===== config.mk =====
export PLATFORM = asap7
export DESIGN_NAME = hazard_ctrl_flat
export DESIGN_NICKNAME = d
export VERILOG_FILES = /design/src/rtl/hazard_ctrl_pkg.sv /design/src/rtl/hazard_ctrl_if.sv /design/src/rtl/hazard_ctrl_md_busy_timer.sv /design/src/rtl/hazard_ctrl.sv /design/src/flat_wrapper.sv
export SDC_FILE = /design/constraint.sdc
export NUM_CORES = 1
export LEC_CHECK = 0
export BUFFER_PORTS_ARGS = -buffer_cell BUFx4_ASAP7_75t_R
export CAP_MARGIN = 40
export CORE_MARGIN = 0.75
export CORE_UTILIZATION = 35
export CORNER = TC
export DETAILED_ROUTE_END_ITERATION = 16
export GPL_ROUTABILITY_DRIVEN = 0
export PLACE_DENSITY = 0.71
export SLEW_MARGIN = 20
export SYNTH_ARGS = -nofsm -noshare
export SYNTH_HDL_FRONTEND = slang
export SYNTH_SLANG_ARGS = --single-unit

===== constraint.sdc =====
# times in ps, capacitances in fF
create_clock -name clk -period 230 [get_ports clk]
set_input_delay 34.5 -clock clk [delete_from_list [all_inputs] [get_ports clk]]
set_output_delay 34.5 -clock clk [all_outputs]
set_load 5 [all_outputs]

===== src/rtl/hazard_ctrl_pkg.sv =====
// Shared definitions for the hazard unit: forward-select encodings, W-stage
// tnew and default MDU latencies.
package hazard_ctrl_pkg;

  typedef enum logic [1:0] {
    FWD_RF = 2'd0,
    FWD_E  = 2'd1,
    FWD_M  = 2'd2,
    FWD_W  = 2'd3
  } fwd_sel_e;

  // A result in W is always ready; TNEW_W only names that stage's depth.
  typedef enum logic [2:0] {
    TNEW_0 = 3'd0,
    TNEW_1 = 3'd1,
    TNEW_2 = 3'd2,
    TNEW_W = 3'd3
  } tnew_e;

  localparam int MULT_CYCLES_DEF = 5;
  localparam int DIV_CYCLES_DEF  = 10;

  // Width needed to hold the longer of the two MDU latencies.
  function automatic int md_cnt_width(input int mult_cycles, input int div_cycles);
    int longest;
    longest = (mult_cycles > div_cycles) ? mult_cycles : div_cycles;
    return (longest < 1) ? 1 : $clog2(longest + 1);
  endfunction

endpackage


===== src/rtl/hazard_ctrl_if.sv =====
// Pipeline-side bundle of the hazard unit: D-stage sources, E/M/W write-back
// info, MDU start strobe, and the stall/forward results.
interface hazard_ctrl_if;
  logic [4:0] a1_d;
  logic [4:0] a2_d;
  logic [2:0] tuse_rs_d;
  logic [2:0] tuse_rt_d;
  logic       md_use_d;
  logic [4:0] a3_e;
  logic       regwrite_e;
  logic [2:0] tnew_e;
  logic [4:0] a3_m;
  logic       regwrite_m;
  logic [2:0] tnew_m;
  logic [4:0] a3_w;
  logic       regwrite_w;
  logic       md_start_e;
  logic       md_div_e;
  logic       stall;
  logic       md_busy;
  logic [1:0] fwd_rs_d;
  logic [1:0] fwd_rt_d;

  modport master (
    output a1_d, a2_d, tuse_rs_d, tuse_rt_d, md_use_d,
    output a3_e, regwrite_e, tnew_e, a3_m, regwrite_m, tnew_m,
    output a3_w, regwrite_w, md_start_e, md_div_e,
    input  stall, md_busy, fwd_rs_d, fwd_rt_d
  );

  modport slave (
    input  a1_d, a2_d, tuse_rs_d, tuse_rt_d, md_use_d,
    input  a3_e, regwrite_e, tnew_e, a3_m, regwrite_m, tnew_m,
    input  a3_w, regwrite_w, md_start_e, md_div_e,
    output stall, md_busy, fwd_rs_d, fwd_rt_d
  );
endinterface


===== src/rtl/hazard_ctrl_md_busy_timer.sv =====
// MDU countdown: loads the mult/div latency on a start pulse while idle and
// counts down to zero; busy while non-zero.
module md_busy_timer
  import hazard_ctrl_pkg::*;
#(
  parameter int MULT_CYCLES = MULT_CYCLES_DEF,
  parameter int DIV_CYCLES  = DIV_CYCLES_DEF
) (
  input  logic clk,
  input  logic reset,
  input  logic load,
  input  logic is_div,
  output logic busy
);

  localparam int W = md_cnt_width(MULT_CYCLES, DIV_CYCLES);

  logic [W-1:0] md_cnt_q;
  logic [W-1:0] md_cnt_d;

  // A start while counting is dropped: the stall keeps a second MDU op out of E.
  always_comb begin
    md_cnt_d = md_cnt_q;
    if (md_cnt_q != '0) begin
      md_cnt_d = md_cnt_q - 1'b1;
    end else if (load) begin
      md_cnt_d = is_div ? W'(DIV_CYCLES) : W'(MULT_CYCLES);
    end
  end

  // NOTE: state uses non-blocking assignments so every flop samples the pre-edge values.
  always_ff @(posedge clk or posedge reset) begin
    if (reset) md_cnt_q <= '0;
    else       md_cnt_q <= md_cnt_d;
  end

  assign busy = (md_cnt_q != '0);

endmodule


===== src/rtl/hazard_ctrl.sv =====
// Hazard unit: D-stage stall and forward selects plus MDU busy tracking.
// Optional stall counter enabled by defining HAZARD_STALL_CNT_EN.
module hazard_ctrl
  import hazard_ctrl_pkg::*;
#(
  parameter int MULT_CYCLES = MULT_CYCLES_DEF,
  parameter int DIV_CYCLES  = DIV_CYCLES_DEF,
  parameter int CNT_W       = 32
) (
  input  logic             clk,
  input  logic             reset,
  hazard_ctrl_if.slave     hz,
  output logic [CNT_W-1:0] stall_cnt
);

  function automatic logic src_match(input logic [4:0] src, input logic [4:0] a3,
                                     input logic rw);
    return rw && (a3 == src) && (src != 5'd0);
  endfunction

  function automatic fwd_sel_e fwd_pick(input logic hit_e, input logic hit_m,
                                        input logic hit_w, input logic [2:0] tnew_e,
                                        input logic [2:0] tnew_m);
    if (hit_e && tnew_e == 3'd0)      return FWD_E;
    else if (hit_m && tnew_m == 3'd0) return FWD_M;
    else if (hit_w)                   return FWD_W;
    else                              return FWD_RF;
  endfunction

  logic e_rs, m_rs, w_rs, e_rt, m_rt, w_rt;
  logic stall_rs, stall_rt, stall_md, stall;
  logic md_busy;

  assign e_rs = src_match(hz.a1_d, hz.a3_e, hz.regwrite_e);
  assign m_rs = src_match(hz.a1_d, hz.a3_m, hz.regwrite_m);
  assign w_rs = src_match(hz.a1_d, hz.a3_w, hz.regwrite_w);
  assign e_rt = src_match(hz.a2_d, hz.a3_e, hz.regwrite_e);
  assign m_rt = src_match(hz.a2_d, hz.a3_m, hz.regwrite_m);
  assign w_rt = src_match(hz.a2_d, hz.a3_w, hz.regwrite_w);

  // W has already produced its value, so only E and M can force a wait.
  assign stall_rs = (e_rs && (hz.tnew_e > hz.tuse_rs_d)) ||
                    (m_rs && (hz.tnew_m > hz.tuse_rs_d));
  assign stall_rt = (e_rt && (hz.tnew_e > hz.tuse_rt_d)) ||
                    (m_rt && (hz.tnew_m > hz.tuse_rt_d));

  md_busy_timer #(
    .MULT_CYCLES (MULT_CYCLES),
    .DIV_CYCLES  (DIV_CYCLES)
  ) u_md_timer (
    .clk    (clk),
    .reset  (reset),
    .load   (hz.md_start_e),
    .is_div (hz.md_div_e),
    .busy   (md_busy)
  );

  // The start cycle itself counts: the MDU is claimed before the timer loads.
  assign stall_md = hz.md_use_d && (md_busy || hz.md_start_e);
  assign stall    = stall_rs || stall_rt || stall_md;

  assign hz.stall    = stall;
  assign hz.md_busy  = md_busy;
  assign hz.fwd_rs_d = fwd_pick(e_rs, m_rs, w_rs, hz.tnew_e, hz.tnew_m);
  assign hz.fwd_rt_d = fwd_pick(e_rt, m_rt, w_rt, hz.tnew_e, hz.tnew_m);

`ifdef HAZARD_STALL_CNT_EN
  logic [CNT_W-1:0] stall_cnt_q;
  logic [CNT_W-1:0] stall_cnt_d;

  // Saturate rather than wrap so a long run never reads back as few stalls.
  always_comb begin
    stall_cnt_d = stall_cnt_q;
    if (stall && !(&stall_cnt_q)) stall_cnt_d = stall_cnt_q + 1'b1;
  end

  always_ff @(posedge clk or posedge reset) begin
    if (reset) stall_cnt_q <= '0;
    else       stall_cnt_q <= stall_cnt_d;
  end

  assign stall_cnt = stall_cnt_q;
`else
  assign stall_cnt = '0;
`endif

endmodule


===== src/flat_wrapper.sv =====
// flat-port wrapper written by rule: the top's interface ports become plain ports
module hazard_ctrl_flat import hazard_ctrl_pkg::*;
#(
  parameter int MULT_CYCLES = MULT_CYCLES_DEF,
  parameter int DIV_CYCLES  = DIV_CYCLES_DEF,
  parameter int CNT_W       = 32
)
  (clk, reset, stall_cnt, hz_a1_d, hz_a2_d, hz_tuse_rs_d, hz_tuse_rt_d, hz_md_use_d, hz_a3_e, hz_regwrite_e, hz_tnew_e, hz_a3_m, hz_regwrite_m, hz_tnew_m, hz_a3_w, hz_regwrite_w, hz_md_start_e, hz_md_div_e, hz_stall, hz_md_busy, hz_fwd_rs_d, hz_fwd_rt_d);
  hazard_ctrl_if hz_i ();
  input  logic clk;
  input  logic reset;
  output logic [CNT_W-1:0] stall_cnt;
  input wire logic [$bits(hz_i.a1_d)-1:0] hz_a1_d;
  input wire logic [$bits(hz_i.a2_d)-1:0] hz_a2_d;
  input wire logic [$bits(hz_i.tuse_rs_d)-1:0] hz_tuse_rs_d;
  input wire logic [$bits(hz_i.tuse_rt_d)-1:0] hz_tuse_rt_d;
  input wire logic [$bits(hz_i.md_use_d)-1:0] hz_md_use_d;
  input wire logic [$bits(hz_i.a3_e)-1:0] hz_a3_e;
  input wire logic [$bits(hz_i.regwrite_e)-1:0] hz_regwrite_e;
  input wire logic [$bits(hz_i.tnew_e)-1:0] hz_tnew_e;
  input wire logic [$bits(hz_i.a3_m)-1:0] hz_a3_m;
  input wire logic [$bits(hz_i.regwrite_m)-1:0] hz_regwrite_m;
  input wire logic [$bits(hz_i.tnew_m)-1:0] hz_tnew_m;
  input wire logic [$bits(hz_i.a3_w)-1:0] hz_a3_w;
  input wire logic [$bits(hz_i.regwrite_w)-1:0] hz_regwrite_w;
  input wire logic [$bits(hz_i.md_start_e)-1:0] hz_md_start_e;
  input wire logic [$bits(hz_i.md_div_e)-1:0] hz_md_div_e;
  output wire logic [$bits(hz_i.stall)-1:0] hz_stall;
  output wire logic [$bits(hz_i.md_busy)-1:0] hz_md_busy;
  output wire logic [$bits(hz_i.fwd_rs_d)-1:0] hz_fwd_rs_d;
  output wire logic [$bits(hz_i.fwd_rt_d)-1:0] hz_fwd_rt_d;
  assign hz_i.a1_d = hz_a1_d;
  assign hz_i.a2_d = hz_a2_d;
  assign hz_i.tuse_rs_d = hz_tuse_rs_d;
  assign hz_i.tuse_rt_d = hz_tuse_rt_d;
  assign hz_i.md_use_d = hz_md_use_d;
  assign hz_i.a3_e = hz_a3_e;
  assign hz_i.regwrite_e = hz_regwrite_e;
  assign hz_i.tnew_e = hz_tnew_e;
  assign hz_i.a3_m = hz_a3_m;
  assign hz_i.regwrite_m = hz_regwrite_m;
  assign hz_i.tnew_m = hz_tnew_m;
  assign hz_i.a3_w = hz_a3_w;
  assign hz_i.regwrite_w = hz_regwrite_w;
  assign hz_i.md_start_e = hz_md_start_e;
  assign hz_i.md_div_e = hz_md_div_e;
  assign hz_stall = hz_i.stall;
  assign hz_md_busy = hz_i.md_busy;
  assign hz_fwd_rs_d = hz_i.fwd_rs_d;
  assign hz_fwd_rt_d = hz_i.fwd_rt_d;
  hazard_ctrl #(.MULT_CYCLES(MULT_CYCLES), .DIV_CYCLES(DIV_CYCLES), .CNT_W(CNT_W)) u_core (.clk(clk), .reset(reset), .hz(hz_i), .stall_cnt(stall_cnt));
endmodule

==> results.sh, run 1 <==
export IMPL_ys_async_sr_fraction_pct=100.0
export IMPL_status="complete, but fails checks"
export IMPL_skew_ps=1.076
export IMPL_hold_path_class="input pin to async pin"
export IMPL_m3_usage_pct=16.23
export IMPL_path_class="input pin to primary output"
export IMPL_leakage_nw=25.25
export IMPL_drv_slew=0
export IMPL_fin_crit_sh_pct=119.5
export IMPL_drc=0
export IMPL_m2_usage_pct=14.29
export IMPL_yosys_warnings=1
export IMPL_grt_pass1_vias=1670
export IMPL_grt_pass1_wl_um=676
export IMPL_die_width_um=8.163
export IMPL_fin_nets=286
export IMPL_period_minus_slack_ps=275.0
export IMPL_clk_pin_slew_worst_paths_ps=9
export IMPL_cts_tree="built"
export IMPL_portBuffers=50
export IMPL_die_area_um2=66.63
export IMPL_fillers=252
export IMPL_yosys_top_cells_area="XNOR2x2 25%, BUFx2 15%, DFFASRHQNx1 9.8%"
export IMPL_setup_ws_ps=-44.96
export IMPL_ys_flop_type="DFFASRHQNx1"
export IMPL_gr_max_usage_layer="M3"
export IMPL_crit_fanout=3
export IMPL_synthTopCellsByCount="32 x BUFx2, 24 x XNOR2x2, 19 x INVx1"
export IMPL_cts_sinks=4
export IMPL_grt_max_degree=5
export IMPL_power_density_mw_per_mm2=9581
export IMPL_final_design_area_no_fill_um2=27.47
export IMPL_placed_area_um2=24.47
export IMPL_routedWlPerCell_um=1.463
export IMPL_fmax_mhz=3637
export IMPL_cts_inserted_buffers=3
export IMPL_rows=24
export IMPL_startpoint_type="input pin"
export IMPL_io_pins=83
export IMPL_clk_latency_ps=34
export IMPL_drtIter0Drc=3
export IMPL_seq_area_frac_synth_pct=9.756
export IMPL_setup_viol=5
export IMPL_area_growth_pct=76.74
export IMPL_grt_use_m4_pct=2.790
export IMPL_vdd_ir_drop_max_uv=1741
export IMPL_die_y_um=8.163
export IMPL_drive_above_1_share_pct=56.49
export IMPL_hpwl_um=352.9
export IMPL_grt_overflow=0
export IMPL_critPathArrivalTime_ps=240
export IMPL_regMostFlops="u_core.u_md_timer.md_cnt_q"
export IMPL_holdWs_ps=12.68
export IMPL_maxCapViolCount=0
export IMPL_core_area_um2=43.04
export IMPL_largest_reg_flops=4
export IMPL_synth_top_area_share_pct=24.77
export IMPL_yosysMostFrequentCell="BUFx2"
export IMPL_routed_wl_um=420
export IMPL_syn_inst=146
export IMPL_start_util_pct=36.11
export IMPL_top_regs="u_core.u_md_timer.md_cnt_q: 4 flops"
export IMPL_root_buffer="BUFx2"
export IMPL_ys_seq_elements=4
export IMPL_dr_total_vias=1552
export IMPL_cts_max_level=1
export IMPL_track_usage_pct=7.762
export IMPL_synth_cell_types=29
export IMPL_antenna_left=0
export IMPL_crit_required_ps=196
export IMPL_cts_buffer_depth=2
export IMPL_viasPerCell=5.408
export IMPL_rsz0062_at_grt="yes"
export IMPL_finalHoldViolCount=0
export IMPL_fin_util_pct=63.82
export IMPL_endpoint_kind="primary output"
export IMPL_cts_hold_buf=0
export IMPL_multi_input_area_um2=11.24
export IMPL_diodes=0
export IMPL_yosysTopAreaCell="XNOR2x2"
export IMPL_dr_pass1_iters=3
export IMPL_synth_area_um2=15.54
export IMPL_syn_area_per_cell_um2=0.1065
export IMPL_worstMarginPinSlew_ps=40.44
export IMPL_regArea_um2=1.516
export IMPL_maxSlewHeadroom_pct=87.36
export IMPL_violations="setup timing"
-- what timing repair did --
action	CTS	global route
setup buffers	4	0
setup endpoints to repair	5	5
pin swaps	32	12
resized for setup	47	6
-- critical path, cell delays in order --
cell,delay [ps]
BUFx12f,13
OR5x1,56
OA211x2,44
AND4x1,18
OR5x1,50
BUFx6f,23
-- area by class of cell --
cell class / instances / share of cell area, %
Multi-Input combinational cell: 89 / 40.92
Tie cell: 36 / 5.732
Clock buffer: 3 / 0.7962
Timing Repair Buffer: 88 / 38.85
Tap cell: 48 / 5.096
Inverter: 19 / 3.079
Sequential cell: 4 / 5.520
-- power breakdown --
part	internal, W	switching [W]
clock	0.0000131	0.00000780
sequential	0.0000335	0.00000761
combinational	0.000113	0.0000878
-- metrics by stage --
stage | std cells | total power, W | TNS, ps | worst slack, ps
after global placement | 280 | 0.0002189 | -233.2 | -61.55
final | 287 | 0.0002632 | -121.3 | -44.96
after global routing | 287 | 0.0002744 | -145.9 | -49.08
after floorplan | 180 | 0.0001601 | -17.61 | -17.61
after detailed placement | 280 | 0.0002200 | -235.8 | -63.78
after CTS | 287 | 0.0002603 | -119.6 | -43.95
-- cell families after synthesis --
family | count (synthesis) | synth area share (%)
DFF | 4 | 9.756
xor gates and xnor gates | 25 | 25.89
buffers and inverters | 51 | 20.36
other | 2 | 0.5629
and+or+nand+nor | 37 | 22.42
AOI/OAI and AO/OA | 27 | 21.01
-- layout by cell type, fill, tap and decap left out, types with 4 or more instances in the layout --
cell	Yosys	layout
TIELOx1	1	32
BUFx4	0	32
BUFx3	0	31
XNOR2x2	24	24
INVx1	19	18
BUFx6f	0	11
BUFx12f	0	10
NAND2x1	10	9
AND4x1	9	9
OA211x2	6	6
AND3x1	6	5
AO21x1	4	4
BUFx4f	0	4
DFFASRHQNx1	4	4
TIEHIx1	1	4
-- per-layer routing --
metal	routed length [um]	share of wire [%]
M7	0	0
M6	0	0
M5	35	8.3
M4	37	8.8
M3	208	50
M2	139	33
-- final timing paths --
path / startpoint / to / slack (ps) / depth (start not counted)
setup / recovery: hz_a2_d[1] / hz_stall / -45 / 6
hold / removal: reset / u_core.u_md_timer.md_cnt_q[3]$_DFFE_PP0P_ / 13 / 2
setup reg to reg: u_core.u_md_timer.md_cnt_q[3]$_DFFE_PP0P_ / u_core.u_md_timer.md_cnt_q[1]$_DFFE_PP0P_ / 44 / 6
hold reg to reg: u_core.u_md_timer.md_cnt_q[1]$_DFFE_PP0P_ / u_core.u_md_timer.md_cnt_q[1]$_DFFE_PP0P_ / 77 / 2
max in group asynchronous: reset / u_core.u_md_timer.md_cnt_q[0]$_DFFE_PP0P_ / 206 / 2
min in group clk: hz_md_div_e / u_core.u_md_timer.md_cnt_q[3]$_DFFE_PP0P_ / 44 / 3
No activity file was read; power rests on OpenSTA's default activity.
==> inputs of run 2 (changes only) <==
--- a/config.mk
+++ b/config.mk
@@ -5,14 +5,13 @@
 export SDC_FILE = /design/constraint.sdc
 export NUM_CORES = 1
 export LEC_CHECK = 0
-export BUFFER_PORTS_ARGS = -buffer_cell BUFx4_ASAP7_75t_R
 export CAP_MARGIN = 40
 export CORE_MARGIN = 0.75
 export CORE_UTILIZATION = 35
 export CORNER = TC
 export DETAILED_ROUTE_END_ITERATION = 16
+export DONT_BUFFER_PORTS = 1
 export GPL_ROUTABILITY_DRIVEN = 0
-export PLACE_DENSITY = 0.71
 export SLEW_MARGIN = 20
 export SYNTH_ARGS = -nofsm -noshare
 export SYNTH_HDL_FRONTEND = slang
==> constraint.sdc (replaced) <==
# times in ps, capacitances in fF
create_clock -name clk -period 230 [get_ports clk]
set_input_delay 34.5 -clock clk [delete_from_list [all_inputs] [get_ports clk]]
set_output_delay 34.5 -clock clk [all_outputs]
set_load 0.5 [all_outputs]
==> run 2 against run 1 <==
Combinational power decreased by 43%. Highest routed layer unchanged. The flow still finishes with violations (setup timing). Worst hold slack got worse by 7.9 ps. First-iteration DRC count increased to 4.0 times the previous value. Register-to-register slack improved by 4 ps. Critical path depth decreased by 2.
==> results.sh, run 2 (synthesized netlist as in run 1, its figures left out) <==
export IMPL_grt_overflow=0
export IMPL_p_sw_w=0.00005930
export IMPL_fmax_mhz=4230
export IMPL_die_y_um=8.163
export IMPL_drc=0
export IMPL_cts_sinks=4
export IMPL_swShare_pct=33.90
export IMPL_die_width_um=8.163
export IMPL_crit_fanout=2
export IMPL_maxCapViolCount=0
export IMPL_power_density_mw_per_mm2=10290
export IMPL_clk_latency_ps=34
export IMPL_start_util_pct=36.11
export IMPL_clk_pin_slew_worst_paths_ps=9
export IMPL_r2r_cells=4
export IMPL_fillers=242
export IMPL_drv_slew=0
export IMPL_layout_common_cells="32 x TIELOx1, 24 x XNOR2x2, 19 x INVx1, 10 x NAND2x1, 9 x AND4x1"
export IMPL_r2r_slack_ps=49
export IMPL_cts_max_level=1
export IMPL_crit_slowest_cell="DFFASRHQNx1"
export IMPL_worst_path_stages=4
export IMPL_maxSlewHeadroom_pct=85.63
export IMPL_die_area_um2=66.63
export IMPL_dr_pass1_iters=2
export IMPL_critPathArrivalTime_ps=202
export IMPL_diodes=0
export IMPL_reg2reg_from="u_core.u_md_timer.md_cnt_q[0]$_DFFE_PP0P_"
export IMPL_track_usage_pct=6.286
export IMPL_startpoint_type="flip-flop"
export IMPL_pwr_share_clk_pct=11.8
export IMPL_root_buffer="BUFx2"
export IMPL_hold_path_class="input pin to async pin"
export IMPL_cts_tree="built"
export IMPL_cts_buffer_depth=2
export IMPL_fin_nets=206
export IMPL_io_pins=83
export IMPL_violations="setup timing"
export IMPL_finalHoldViolCount=0
export IMPL_grt_pass1_wl_um=529
export IMPL_drtIter0Drc=12
export IMPL_path_class="flip-flop to primary output"
export IMPL_antenna_left=0
export IMPL_pre_cts_slack_ps=5.076
export IMPL_crit_family="simple AND/OR/NAND/NOR gates"
export IMPL_setup_ws_ps=-6.424
export IMPL_vdd_ir_drop_max_uv=1705
export IMPL_status="complete, but fails checks"
export IMPL_top_regs="u_core.u_md_timer.md_cnt_q: 4 flops"
export IMPL_cts_inserted_buffers=3
export IMPL_skew_ps=1.217
export IMPL_comb_power_share_pct=65.1
export IMPL_power_w=0.0001749
export IMPL_power_internal_w=0.0001156
export IMPL_rows=24
export IMPL_final_common_cell="TIELOx1"
export IMPL_rsz0062_at_grt="yes"
export IMPL_dr_total_vias=1210
export IMPL_fin_crit_sh_pct=102.8
export IMPL_fin_setup_tns_ps=-6.424
export IMPL_crit_chain="AND3x1 > NAND2x1 > OA21x2 > OR5x1"
export IMPL_drive_above_1_share_pct=32.08
export IMPL_largest_reg_flops=4
export IMPL_period_minus_slack_ps=236.4
export IMPL_endpoint_kind="primary output"
export IMPL_regMostFlops="u_core.u_md_timer.md_cnt_q"
export IMPL_portBuffers=0
export IMPL_cts_repair_resized=0
export IMPL_routed_wl_um=342
export IMPL_core_area_um2=43.04
export IMPL_worstMarginPinSlew_ps=45.99
export IMPL_r2r_end="u_core.u_md_timer.md_cnt_q[3]$_DFFE_PP0P_"
export IMPL_crit_required_ps=196
export IMPL_viasPerCell=5.845
export IMPL_grt_max_degree=6
export IMPL_area_growth_pct=9.383
export IMPL_leakage_nw=10.75
export IMPL_grt_pass1_vias=1230
export IMPL_crit_path_max_incr_delay_ps=58
export IMPL_hpwl_um=316.8
export IMPL_cp_num_buf_inv=0
export IMPL_seqPwrFrac_pct=23.1
export IMPL_routedWlPerCell_um=1.652
export IMPL_setup_viol=1
==> run 2: how the worst max path moves through the flow <==
stage,from,to,slack [ps]
after floorplan,u_core.u_md_timer.md_cnt_q[0]$_DFFE_PP0P_,hz_stall,3
after detailed placement,hz_a2_d[0],hz_stall,5
after global placement,hz_a2_d[0],hz_stall,5
final,u_core.u_md_timer.md_cnt_q[0]$_DFFE_PP0P_,hz_stall,-6
after CTS,u_core.u_md_timer.md_cnt_q[2]$_DFFE_PP0P_,hz_stall,-7
after global routing,u_core.u_md_timer.md_cnt_q[0]$_DFFE_PP0P_,hz_stall,-14
==> run 2: cell type report <==
class / count / area, um2 / share of cell area (%)
repair buffers: 8 / 0.6853 / 4.031
well taps: 48 / 1.400 / 8.233
tie cells: 36 / 1.575 / 9.262
clock buffers: 3 / 0.2187 / 1.286
inverters: 19 / 0.8311 / 4.889
multi-input cells: 89 / 10.77 / 63.38
flip-flops and latches: 4 / 1.516 / 8.919
==> run 2: timing repair <==
action,CTS,global route
pin swaps,3,1
setup endpoints to repair,1,1
setup buffers,1,1
hold endpoints to repair,4,0
hold buffers,1,0
==> run 2: metrics by stage <==
step | hold WS, ps | util (%) | cell area, um2 | std cells
global route | 5.073 | 39.50 | 17.00 | 207
floorplan | 21.95 | - | 17.03 | 180
global placement | 23.55 | 38.41 | 16.53 | 201
CTS | 4.584 | 39.30 | 16.91 | 206
detailed placement | 23.51 | 38.41 | 16.53 | 201
finish | 4.772 | 39.50 | 17.00 | 207
==> run 2: power by group through the flow <==
stage / Clock [W] / Sequential (W) / Combinational (W)
3_5_place_dp: 0 / 0.0000406 / 0.000105
5_1_grt: 0.0000227 / 0.0000410 / 0.000120
4_1_cts: 0.0000210 / 0.0000403 / 0.000110
3_3_place_gp: 0 / 0.0000404 / 0.000104
2_1_floorplan: 0 / 0.0000458 / 0.0000823
6_report: 0.0000206 / 0.0000404 / 0.000114
==> run 2: worst register-to-register path: stages (launching register included) <==
cell	delay [ps]
DFFASRHQNx1	58
AND3x1	33
BUFx3	22
AND4x1	31
AO21x1	18
==> run 2: per-layer routing <==
layer  track usage [%]  part of all wire, %  vias up  routed length [um]
M1                   -                    -      459                   -
M2               9.764                   27      577                  93
M3               12.37                   42      133                 145
M4               4.092                   18       41                  60
M5               4.899                   12        0                  42
M6                   0                    0        0                   0
M7                   0                    0        -                   0
==> inputs of run 3 (changes only) <==
--- a/config.mk
+++ b/config.mk
@@ -12,6 +12,7 @@
 export DETAILED_ROUTE_END_ITERATION = 16
 export DONT_BUFFER_PORTS = 1
 export GPL_ROUTABILITY_DRIVEN = 0
+export MAX_ROUTING_LAYER = M5
 export SLEW_MARGIN = 20
 export SYNTH_ARGS = -nofsm -noshare
 export SYNTH_HDL_FRONTEND = slang
==> run 3 against run 2 <==
The run still ends with setup timing unresolved. Final area down 1.0%. Register-to-register slack about the same. Clock skew down 0.061 ps. Largest power group unchanged.
==> results.sh, run 3 (synthesized netlist as in run 1, its figures left out) <==
export IMPL_grt_overflow=0
export IMPL_largest_reg_flops=4
export IMPL_setup_viol=1
export IMPL_clk_pin_slew_worst_paths_ps=9
export IMPL_hpwl_um=318.1
export IMPL_die_width_um=8.163
export IMPL_leakage_nw=10.51
export IMPL_skew_ps=1.156
export IMPL_dr_pass1_iters=4
export IMPL_fin_crit_sh_pct=102.6
export IMPL_fin_setup_tns_ps=-6.058
export IMPL_cts_buffer_depth=2
export IMPL_dr_total_vias=1179
export IMPL_regMostFlops="u_core.u_md_timer.md_cnt_q"
export IMPL_root_buffer="BUFx2"
export IMPL_drive_above_1_share_pct=31.21
export IMPL_placed_area_um2=16.53
export IMPL_rows=24
export IMPL_drv_slew=0
export IMPL_drc=0
export IMPL_cts_max_level=1
export IMPL_die_area_um2=66.63
export IMPL_violations="setup timing"
export IMPL_power_w=0.0001663
export IMPL_grt_pass1_wl_um=530
export IMPL_routedWlPerCell_um=1.663
export IMPL_fin_nets=204
export IMPL_crit_fanout=2
export IMPL_antenna_left=0
export IMPL_worstMarginPinSlew_ps=45.27
export IMPL_maxSlewHeadroom_pct=85.85
export IMPL_hold_path_class="input pin to async pin"
export IMPL_fillers=258
export IMPL_start_util_pct=36.11
export IMPL_fin_util_pct=39.09
export IMPL_cts_tree="built"
export IMPL_setup_ws_ps=-6.058
export IMPL_path_class="flip-flop to primary output"
export IMPL_diodes=0
export IMPL_final_common_cell="TIELOx1"
export IMPL_maxCapViolCount=0
export IMPL_cts_repair_resized=0
export IMPL_endpoint_kind="primary output"
export IMPL_layout_common_cells="32 x TIELOx1, 24 x XNOR2x2, 19 x INVx1, 10 x NAND2x1, 9 x AND4x1"
export IMPL_clk_latency_ps=34
export IMPL_viasPerCell=5.751
export IMPL_final_design_area_no_fill_um2=16.83
export IMPL_grt_pass1_vias=1234
export IMPL_period_minus_slack_ps=236.1
export IMPL_routed_wl_um=341
export IMPL_track_usage_pct=8.221
export IMPL_critPathArrivalTime_ps=202
export IMPL_core_area_um2=43.04
export IMPL_portBuffers=0
export IMPL_status="complete, but fails checks"
export IMPL_cts_inserted_buffers=3
export IMPL_power_density_mw_per_mm2=9883
export IMPL_die_y_um=8.163
export IMPL_grt_max_degree=6
export IMPL_finalHoldViolCount=0
export IMPL_startpoint_type="flip-flop"
export IMPL_crit_required_ps=196
export IMPL_vdd_ir_drop_max_uv=1587
export IMPL_top_regs="u_core.u_md_timer.md_cnt_q: 4 flops"
export IMPL_area_growth_pct=8.257
export IMPL_drtIter0Drc=11
export IMPL_io_pins=83
export IMPL_holdWs_ps=4.923
export IMPL_multi_input_area_um2=10.77
export IMPL_rsz0062_at_grt="yes"
export IMPL_regArea_um2=1.516
export IMPL_cts_post_setup_buffers_inserted=0
export IMPL_cts_sinks=4
export IMPL_fmax_mhz=4236
## run 3: final timing paths
check / slack, ps / to / startpoint / cells past startpoint
max: -6 / hz_stall / u_core.u_md_timer.md_cnt_q[0]$_DFFE_PP0P_ / 4
min: 5 / u_core.u_md_timer.md_cnt_q[1]$_DFFE_PP0P_ / reset / 2
max reg2reg: 49 / u_core.u_md_timer.md_cnt_q[3]$_DFFE_PP0P_ / u_core.u_md_timer.md_cnt_q[0]$_DFFE_PP0P_ / 4
min reg2reg: 74 / u_core.u_md_timer.md_cnt_q[1]$_DFFE_PP0P_ / u_core.u_md_timer.md_cnt_q[1]$_DFFE_PP0P_ / 2
max in group asynchronous: 213 / u_core.u_md_timer.md_cnt_q[3]$_DFFE_PP0P_ / reset / 2
min in group clk: 19 / u_core.u_md_timer.md_cnt_q[3]$_DFFE_PP0P_ / hz_md_div_e / 2
## run 3: stage by stage
| stage | std cells | setup slack (ps) |
|---|---|---|
| finish | 205 | -6.058 |
| global route | 205 | -13.71 |
| CTS | 205 | -7.352 |
| detailed placement | 201 | 4.683 |
| global placement | 201 | 5.295 |
| floorplan | 180 | 3.177 |
## run 3: critical path, stage by stage, from the launching register on
cell	delay, ps
DFFASRHQNx1	57
AND3x1	33
NAND2x1	13
OA21x2	25
OR5x1	39
## run 3: per-layer routing
metal / global-route usage [%] / wire (um)
M5: 5.225 / 45
M3: 11.99 / 138
M7: - / 0
M4: 3.844 / 57
M6: - / 0
M2: 10.32 / 100
## run 3: what timing repair did
item / CTS / global route
gates cloned: 0 / 0
hold buffers: 1 / 0
endpoints found under the hold margin: 4 / 0
pin swaps: 3 / 1
setup endpoints to repair: 1 / 1
## run 3: layout make-up
cell class / instances / area share, %
clock buffer: 3 / 1.300
inverter: 19 / 4.939
multi-input combinational: 89 / 64.04
sequential: 4 / 9.012
tap: 48 / 8.319
tie: 36 / 9.359
timing repair buffer: 6 / 3.033
## run 3: power by group
group          internal (W)   total, W  switching, W
Sequential        0.0000335  0.0000403    0.00000685
Clock             0.0000131  0.0000205    0.00000746
Combinational     0.0000622   0.000105     0.0000432
